<file path="src/rtl/aes_round_sequencer_pkg.sv">
// Shared AES types and constants for the iterative round sequencer.
// The round datapath and key store sit outside and exchange state_t/roundKey_t words.
package aes_round_sequencer_pkg;

  typedef logic [127:0] state_t;
  typedef logic [127:0] roundKey_t;

  localparam int NR_AES128 = 10;
  localparam int NR_AES192 = 12;
  localparam int NR_AES256 = 14;

  typedef enum logic [2:0] {
    IDLE,
    INIT,
    ROUND,
    FINAL,
    DONE
  } seq_state_t;

  // Round count for a key of nk 32-bit words (4/6/8).
  function automatic int nr_for_nk(input int nk);
    return (nk == 4) ? NR_AES128 : (nk == 6) ? NR_AES192 : NR_AES256;
  endfunction

endpackage

</file>
<file path="src/rtl/aes_round_sequencer.sv">
// Iterative AES round sequencer: holds state/round counter, drives the key index
// and tells the external shared round datapath which round flavour to run.
module aes_round_sequencer
  import aes_round_sequencer_pkg::*;
#(
  parameter int NR    = NR_AES128,
  parameter int IDX_W = 4            // 2**IDX_W must exceed NR
) (
  input  logic             clock,
  input  logic             reset,
  input  logic             in_valid,
  output logic             in_ready,
  input  state_t           in_block,
  input  logic             in_decrypt,
  input  logic             abort,
  output logic [IDX_W-1:0] rk_index,
  input  roundKey_t        rk_data,
  output state_t           round_in,
  output logic             round_final,
  output logic             round_decrypt,
  input  state_t           round_out,
  output logic             out_valid,
  input  logic             out_ready,
  output state_t           out_block,
  output logic             busy
);

  localparam logic [IDX_W-1:0] NR_I  = IDX_W'(NR);
  localparam logic [IDX_W-1:0] NR_M1 = IDX_W'(NR - 1);

  seq_state_t       st, st_nxt;
  state_t           state_reg, state_nxt;
  logic [IDX_W-1:0] round_ctr, ctr_nxt;
  logic             dir_reg, dir_nxt;

  always_ff @(posedge clock or posedge reset) begin
    if (reset) begin
      st        <= IDLE;
      state_reg <= '0;
      round_ctr <= '0;
      dir_reg   <= 1'b0;
    end else begin
      st        <= st_nxt;
      state_reg <= state_nxt;
      round_ctr <= ctr_nxt;
      dir_reg   <= dir_nxt;
    end
  end

  // rk_index/round_final depend only on st/round_ctr/dir_reg, never on inputs.
  always_comb begin
    st_nxt      = st;
    state_nxt   = state_reg;
    ctr_nxt     = round_ctr;
    dir_nxt     = dir_reg;
    rk_index    = '0;
    round_final = 1'b0;
    case (st)
      IDLE: begin
        if (in_valid && !abort) begin
          state_nxt = in_block;
          dir_nxt   = in_decrypt;
          ctr_nxt   = IDX_W'(1);
          st_nxt    = INIT;
        end
      end
      INIT: begin
        rk_index  = dir_reg ? NR_I : '0;
        state_nxt = state_reg ^ rk_data;
        st_nxt    = (NR == 1) ? FINAL : ROUND;
      end
      ROUND: begin
        rk_index  = dir_reg ? (NR_I - round_ctr) : round_ctr;
        state_nxt = round_out;
        ctr_nxt   = round_ctr + IDX_W'(1);
        if (round_ctr == NR_M1) st_nxt = FINAL;
      end
      FINAL: begin
        rk_index    = dir_reg ? '0 : NR_I;
        round_final = 1'b1;
        state_nxt   = round_out;
        st_nxt      = DONE;
      end
      DONE: begin
        if (out_ready) st_nxt = IDLE;
      end
      default: st_nxt = IDLE;
    endcase
    // Flush wins over everything, including a DONE handshake.
    if (abort && st != IDLE) begin
      st_nxt    = IDLE;
      state_nxt = '0;
      ctr_nxt   = '0;
    end
  end

  assign in_ready      = (st == IDLE);
  assign out_valid     = (st == DONE);
  assign busy          = (st != IDLE);
  assign round_in      = state_reg;
  assign out_block     = state_reg;
  assign round_decrypt = dir_reg;

endmodule

</file>
<file path="config.mk">
export PLATFORM = asap7
export DESIGN_NAME = aes_round_sequencer
export DESIGN_NICKNAME = d
export VERILOG_FILES = /design/src/rtl/aes_round_sequencer_pkg.sv /design/src/rtl/aes_round_sequencer.sv
export SDC_FILE = /design/constraint.sdc
export NUM_CORES = 1
export LEC_CHECK = 0
export BUFFER_PORTS_ARGS = -buffer_cell BUFx2_ASAP7_75t_R
export CAP_MARGIN = 20
export CORE_AREA = 1 1 21.7 21.9
export CORNER = TC
export DETAILED_ROUTE_END_ITERATION = 16
export DIE_AREA = 0 0 22.7 22.9
export GPL_ROUTABILITY_DRIVEN = 0
export MAX_ROUTING_LAYER = M5
export PLACE_DENSITY_LB_ADDON = 0.2
export SKIP_LAST_GASP = 1
export SYNTH_ARGS = -nofsm -noshare
export SYNTH_HDL_FRONTEND = slang
export SYNTH_SLANG_ARGS = --single-unit
</file>
<file path="constraint.sdc">
# times in ps, capacitances in fF
create_clock -name clock -period 515 [get_ports clock]
set_clock_uncertainty 10 [all_clocks]
set_input_delay 103 -clock clock [delete_from_list [all_inputs] [get_ports clock]]
set_output_delay 103 -clock clock [all_outputs]
set_load 1 [all_outputs]
</file>
==> metrics.txt, run 1 <==
layout cell share with drive strength beyond 1=44.4%; sum of negative setup slack=0 ps; fraction of post-synthesis cell area in the top cell type by area=28.8%; FMAX=2280 MHz; die footprint=520 um^2; maximum capacitance violations=0; root buf cell=BUFx4; drt first pass iters=4; largest net degree at the start of global routing=111; cell taking the most area after synthesis=DFFASRHQNx1; first-pass GRT wire length=9010 um; synth warn=1; Mapped Area=179 um^2; Area Growth Syn to Fin=23.7%; CTS max path bufs=2; starting DRC count in detailed routing=402; fin. max-slew vios=0; initial core utilization=41.8%; CP Data Arrival Time=326 ps; P_int=0.883 mW; Core Util, Final=51.7%; worst path required time=402 ps; Mapped Cells=1368; die height=22.9 um; fillers=2392; NetSw=0.576 mW; Final Hold Fails=0; register bit count reported by yosys=136; Slew @ Worst Pin=277 ps; M3 WL post-DR=2730 um; Peak supply drop=2230 uV; largest fanout on the critical path=110; synth top area cells=DFFASRHQNx1 (29%), AOI221x1 (15%), AND3x1 (13%); wire length on M2=2110 um; Die W=22.7 um; Static Leak=151 nW; fin crit period=439 ps; Synth cell types=32; Resized cells post-CTS=0; Seq pwr share=29.1%; vias=16700; max_slew headroom=13.5%; Core Area=429 um^2; setup violators final=0; post-CTS setup buffers=0; Num CTS Buffers=17; clk sinks=136; startpoint class of the critical path=flip-flop; CTS Hold Bufs=0; Final ANT Viol Nets=0; H-tree levels=4; mean area per synthesized cell=0.131 um^2; CP Capture Type=output pin; WS Path Type=reg -> out; Net Sw Frac=39.5%; layout net count=2322; RSZ-0062 raised after global routing=no; CTS tree=done; Combinational Power Share=47.5%; Wirelength per Cell=2.93 um; fraction of registers with async set/reset=100%; sequential-to-total area share from yosys stat=28.8%; Residual DRC=0; Antenna Cells=0; Clock Latency Late Sink=86 ps; Total GRT Usage=17.8%; Rows=77; Ports=655; total gr overflow=0; hpwl dp=4490 um; vias in the first global route=15500; PortBufs=654; Synth Flop Type=DFFASRHQNx1; status=completed; power density cells=6580 nW/um^2; WL final=6150 um; fin crit share=85.3%; Clk pwr share=23.4%; average via count per standard cell=7.95; Reg clk slew, reported paths=17 ps; Worst Hold Class=in -> async; M4 routed WL=908 um
worst paths after layout:
path / start / to / slack [ps] / depth (start not counted)
hold / removal: reset / out_block[116] / 24 / 2
hold reg to reg: out_block[42] / out_block[42] / 50 / 1
min in group clock: round_out[55] / out_block[55] / 28 / 3
setup reg to reg: st[1] / out_block[23] / 129 / 5
setup / recovery: st[0] / out_valid / 76 / 4
max in group asynchronous: reset / out_block[108] / 304 / 3
cells in the final DEF, fill, tap and decap left out, types with 2 or more instances in the layout:
cell type | Yosys | layout
BUFx10 | 0 | 24
TIEHIx1 | 1 | 136
BUFx8 | 0 | 4
AND3x1 | 264 | 264
BUFx3 | 20 | 16
OR4x1 | 128 | 128
DFFASRHQNx1 | 136 | 136
AOI221x1 | 129 | 129
XOR2x2 | 2 | 2
OAI22x1 | 128 | 128
NAND2x1 | 4 | 4
AND4x1 | 2 | 2
BUFx2 | 208 | 654
AO221x1 | 3 | 3
AND2x4 | 2 | 2
BUFx6f | 18 | 9
INVx5 | 0 | 3
INVx1 | 140 | 139
NOR2x1 | 4 | 4
INVx4 | 0 | 3
OR3x1 | 4 | 4
AO21x1 | 2 | 2
OA21x2 | 4 | 4
AND2x2 | 133 | 133
routing by layer:
layer  track usage, %  part of all wire (%)  vias up
M7                  -                     0        -
M6                  -                     0        0
M5               5.44                   6.6        0
M4               6.33                    15      396
M3               25.2                    44     1521
M2               30.8                    34     8871
M1                  -                     -     5893
power by group through the flow:
stage | Sequential [mW] | Clock (mW) | Combinational (mW)
global placement | 0.430 | 0 | 0.686
floorplan | 0.413 | 0 | 0.536
finish | 0.425 | 0.342 | 0.693
detailed placement | 0.429 | 0 | 0.691
CTS | 0.424 | 0.344 | 0.693
global route | 0.430 | 0.355 | 0.725
synthesized netlist by cell type (2+ instances only):
| master | instances |
|---|---|
| BUFx6f | 18 |
| BUFx4f | 12 |
| AND4x1 | 2 |
| AOI221x1 | 129 |
| OA21x2 | 4 |
| AND3x1 | 264 |
| AND2x4 | 2 |
| NOR2x1 | 4 |
| AND2x2 | 133 |
| NAND2x1 | 4 |
| BUFx2 | 208 |
| OAI22x1 | 128 |
| OR4x1 | 128 |
| OR3x1 | 4 |
| INVx1 | 140 |
| XOR2x2 | 2 |
| BUFx12f | 14 |
| AO21x1 | 2 |
| DFFASRHQNx1 | 136 |
| AO221x1 | 3 |
| BUFx3 | 20 |
final cells by class:
| cell class | count | area (um^2) | share of cell area (%) |
|---|---|---|---|
| tie cells | 136 | 5.95 | 2.68 |
| clock buffers | 26 | 4.96 | 2.23 |
| flip-flops and latches | 136 | 51.6 | 23.2 |
| well taps | 154 | 4.49 | 2.02 |
| clock inverters | 6 | 0.598 | 0.269 |
| inverters | 141 | 6.24 | 2.81 |
| multi-input cells | 818 | 96.9 | 43.7 |
| repair buffers | 682 | 51.1 | 23.1 |
worst max-delay path, stage by stage (launching register included):
cell and delay, ps:
DFFASRHQNx1 90, BUFx6f 48, AND2x2 47, AND2x2 20, BUFx2 21
sequential cells by signal (all words and copies together), names as in the netlist:
name,cells
out_block,128
round_ctr,4
round_decrypt,1
st,3
through the flow:
stage	worst slack [ps]	std cells	hold slack, ps	power [mW]	area [um^2]
after floorplan	34.9	1503	48.2	0.949	185
final	75.7	2099	23.8	1.46	222
after global placement	133	2067	50.1	1.12	216
after CTS	58.7	2099	23.7	1.46	222
after global routing	63.4	2099	18.2	1.51	222
after detailed placement	122	2067	50.0	1.12	216
cells by family after synthesis:
family / synth area share [%]
AO/OA/AOI/OAI: 26.0
XOR/XNOR: 0.268
buffers and inverters: 17.2
flip-flops: 28.8
other: 0.0244
AND/OR/NAND/NOR: 27.8
Note: power is estimated with default switching activity, not from simulation.
==> run 2: changes to the inputs <==
- CORE_AREA: 1 1 21.7 21.9 -> not set
- CORE_MARGIN: not set -> 2
- CORE_UTILIZATION: not set -> 46
- DIE_AREA: 0 0 22.7 22.9 -> not set
==> run 2 against run 1 <==
Effect of this change:
- clock-buffer cell count rose by 1
- fmax decreased by 13%
- core utilization increased by 6.4 points
- non-clock buffer count grew 5
- power shrank 0.48%
- combinational power rose by 1%
- global-route usage down 0.15 points
- die area grew 8.4%
- critical path depth stayed put
- final cell count shrank 0.29%
==> metrics.txt, run 2 (synthesis gave the netlist of run 1 again) <==
status=completed; commonest non-fill, non-tap cell in the layout=BUFx2; max reg flops=128; M3 WL post-DR=2760 um; largest net degree at the start of global routing=157; Reg clk slew, reported paths=17 ps; CP Data Arrival Time=390 ps; hold_ws=27.0 ps; power density cells=6540 nW/um^2; most frequent cells in the layout=BUFx2 (656), AND3x1 (264), INVx1 (139); sum of negative setup slack=0 ps; Clock Latency Late Sink=88 ps; startpoint class of the critical path=flip-flop; DP Area=217 um^2; CTS tree=done; die footprint=564 um^2; clk sinks=136; vias in the first global route=15300; initial core utilization=46.9%; layout net count=2327; RSZ-0062 raised after global routing=no; post-CTS setup buffers=0; Die W=23.7 um; Total GRT Usage=17.7%; Core Area=382 um^2; Rows=72; FMAX=1990 MHz; layout cell share with drive strength beyond 1=44.5%; final cell area excluding filler cells=222 um^2; CTS Hold Bufs=0; drt first pass iters=4; WS Path Type=reg -> out; fin crit period=503 ps; WL final=6750 um; Area Growth Syn to Fin=23.8%; worst path required time=402 ps; Max stage delay on crit path=89 ps; Tot Pwr=1.45 mW; H-tree levels=4; CP Capture Type=output pin; fin. max-slew vios=0; M4 routed WL=1170 um; maximum capacitance violations=0; setup violators final=0; Peak supply drop=2650 uV; CTS max path bufs=2; worst-path cell chain=BUFx10 -> NAND2x1 -> INVx1 -> BUFx2; root buf cell=BUFx4; vias=17100; setup ws final=11.9 ps; starting DRC count in detailed routing=351; Final ANT Viol Nets=0; fillers=2048; first-pass GRT wire length=9560 um; total gr overflow=0; largest fanout on the critical path=156; average via count per standard cell=8.16; hpwl dp=5050 um; max_slew headroom=12.6%; Post-Place Worst Slack=139 ps; Wirelength per Cell=3.22 um; Static Leak=152 nW; fin crit share=97.7%; wire length on M2=2150 um; CP max stage cell=DFFASRHQNx1; Resized cells post-CTS=0; die height=23.7 um; PortBufs=654; Num CTS Buffers=17; Ports=655; Worst Hold Class=in -> reg; Final Hold Fails=0; Residual DRC=0; Slew @ Worst Pin=280 ps; Antenna Cells=0
## run 2: layer usage
layer	up-vias	share of wire (%)	track usage, %
M1	5902	-	-
M2	9041	32	28.8
M3	1703	41	23.2
M4	424	17	8.29
M5	0	9.9	7.57
M6	0	0	-
M7	-	0	-
## run 2: final cells by class
type / count / area [um^2] / share of cell area, %
clock inverters: 4 / 0.335 / 0.151
inverters: 141 / 6.24 / 2.81
multi-input cells: 818 / 96.9 / 43.7
repair buffers: 687 / 51.9 / 23.4
tie cells: 136 / 5.95 / 2.68
flip-flops and latches: 136 / 51.6 / 23.2
well taps: 144 / 4.20 / 1.89
clock buffers: 27 / 4.93 / 2.22
## run 2: stage by stage
stage                     std cells  utilization [%]
final                          2093             58.1
after global placement         2062             56.7
after floorplan                1503                -
after detailed placement       2062             56.7
after global routing           2093             58.1
after CTS                      2093             58.1
## run 2: path summary, 6_finish.rpt
check / start / end / slack, ps / cells after the start
worst max-delay path: st[0] / in_ready / 12 / 4
worst min-delay path: round_out[60] / out_block[60] / 27 / 3
worst max register to register: st[1] / out_block[23] / 120 / 5
worst min register to register: out_block[12] / out_block[12] / 50 / 1
max in group asynchronous: reset / round_ctr[2] / 295 / 3
min in group asynchronous: reset / out_block[49] / 29 / 2
## run 2: power by group
group / leakage (nW) / total (mW) / switching, mW / internal (mW)
Sequential: 22.1 / 0.423 / 0.0790 / 0.344
Combinational: 122 / 0.701 / 0.362 / 0.339
Clock: 7.56 / 0.328 / 0.132 / 0.196
Total: 152 / 1.45 / 0.573 / 0.879
## run 2: critical path: cells and delay by family, from the launching register on
family	cells	cell delay [ps]
buffers and inverters	3	89
flip-flops	1	89
AND/OR/NAND/NOR	1	67
==> run 3: changes to the inputs <==
- CORE_AREA: not set -> 1 1 21.5 21.7
- CORE_MARGIN: 2 -> not set
- CORE_UTILIZATION: 46 -> not set
- DIE_AREA: not set -> 0 0 22.5 22.7
==> run 3 against run 2 <==
Effect of this change:
- the flow now finishes with violations (slew limit)
- critical path depth unchanged
- routed wire length fell by 11%
- combinational power is 1% lower
- global-route usage about the same
- die area shrank 9.4%
- critical endpoint is now out_valid
- largest cell class unchanged
- highest routed layer unchanged
==> metrics.txt, run 3 (synthesis gave the netlist of run 1 again) <==
starting DRC count in detailed routing=428; total gr overflow=0; Final ANT Viol Nets=0; CTS Hold Bufs=0; RSZ-0062 raised after global routing=no; Reg clk slew, reported paths=16 ps; Ports=655; NetSw=0.565 mW; fin crit share=86.8%; max_slew headroom=-15.6%; clk sinks=136; root buf cell=BUFx4; WL final=5990 um; Core Area=420 um^2; layout cell share with drive strength beyond 1=44.4%; Residual DRC=0; largest fanout on the critical path=94; fin. max-slew vios=46; Wirelength per Cell=2.86 um; Final Hold Fails=0; PortBufs=654; startpoint class of the critical path=flip-flop; worst path required time=402 ps; initial core utilization=42.7%; Total GRT Usage=17.7%; commonest non-fill, non-tap cell in the layout=BUFx2; power density cells=6510 nW/um^2; CP Capture Type=output pin; setup ws final=67.8 ps; Peak supply drop=2690 uV; WS Path Type=reg -> out; Rows=76; drt first pass iters=6; Post-Layout Cell Count=2097; setup violators final=0; Seq pwr share=29.5%; P_int=0.879 mW; status=finished, violations left; sum of negative setup slack=0 ps; Resized cells post-CTS=0; first-pass GRT wire length=8810 um; Clock Latency Late Sink=86 ps; Clk pwr share=22.6%; Worst Hold Class=in -> async; maximum capacitance violations=0; fin crit period=447 ps; Antenna Cells=0; hpwl dp=4340 um; most frequent cells in the layout=BUFx2 (657), AND3x1 (264), INVx1 (139); vias in the first global route=15500; Static Leak=151 nW; Die W=22.5 um; die footprint=511 um^2; CTS max path bufs=2; FMAX=2240 MHz; Post-Place Worst Slack=120 ps; layout net count=2322; vias=16600; largest net degree at the start of global routing=166; H-tree levels=4; max reg flops=128; total placed cells including tap cells=2064; CP Data Arrival Time=334 ps; Num CTS Buffers=17; die height=22.7 um; failing checks=slew limit; post-CTS setup buffers=0; average via count per standard cell=7.91; Slew @ Worst Pin=370 ps; CTS tree=done; Net Sw Frac=39.1%; r2r setup slk=103 ps; Area Growth Syn to Fin=23.7%; Combinational Power Share=47.9%
## run 3: cell count changes in the layout (fill, tap and decap cells not counted)
cell and change:
BUFx10 -1, BUFx2 +1, BUFx24 +1, BUFx3 +1, BUFx6f -7, BUFx8 +1
## run 3: power by group through the flow
stage | Combinational, mW | Clock [mW] | Sequential [mW]
6_report | 0.692 | 0.326 | 0.426
5_1_grt | 0.724 | 0.340 | 0.430
4_1_cts | 0.691 | 0.329 | 0.425
3_5_place_dp | 0.689 | 0 | 0.429
3_3_place_gp | 0.685 | 0 | 0.430
2_1_floorplan | 0.536 | 0 | 0.413
## run 3: final cells by class
| cell class | count | area (um^2) |
|---|---|---|
| Clock inverter | 4 | 0.335 |
| Tie cell | 136 | 5.95 |
| Inverter | 141 | 6.24 |
| Fill cell | 2269 | 198 |
| Tap cell | 152 | 4.43 |
| Sequential cell | 136 | 51.6 |
| Multi-Input combinational cell | 818 | 96.9 |
| Timing Repair Buffer | 682 | 51.4 |
| Clock buffer | 28 | 4.97 |
## run 3: routing by layer
layer	track usage, %	up-vias	routed length [um]
M1	-	5893	-
M2	30.0	8749	2060
M5	6.59	0	495
M3	24.6	1534	2600
M6	-	0	0
M7	-	-	0
M4	6.27	408	848
## run 3: stage by stage
stage | instance area (um^2) | hold WS [ps] | total power [mW] | utilization [%]
2_1_floorplan | 185 | 48.2 | 0.949 | -
3_3_place_gp | 216 | 50.2 | 1.11 | 51.4
3_5_place_dp | 216 | 49.9 | 1.12 | 51.4
4_1_cts | 221 | 9.48 | 1.44 | 52.7
5_1_grt | 222 | 6.02 | 1.49 | 52.8
6_report | 222 | 15.0 | 1.44 | 52.8
## run 3: final timing paths
| kind | from | endpoint | cells after the start |
|---|---|---|---|
| min | reset | out_block[118] | 2 |
| min in group clock | round_out[71] | out_block[71] | 3 |
| min reg2reg | out_block[46] | out_block[46] | 1 |
| max reg2reg | st[1] | out_block[123] | 5 |
| max in group asynchronous | reset | out_block[20] | 3 |
| max | st[0] | out_valid | 4 |
## run 3: critical path, cell delays in order, from the launching register on
cell and delay [ps]:
DFFASRHQNx1 96, BUFx6f 46, AND2x2 45, AND2x2 20
BUFx2 21
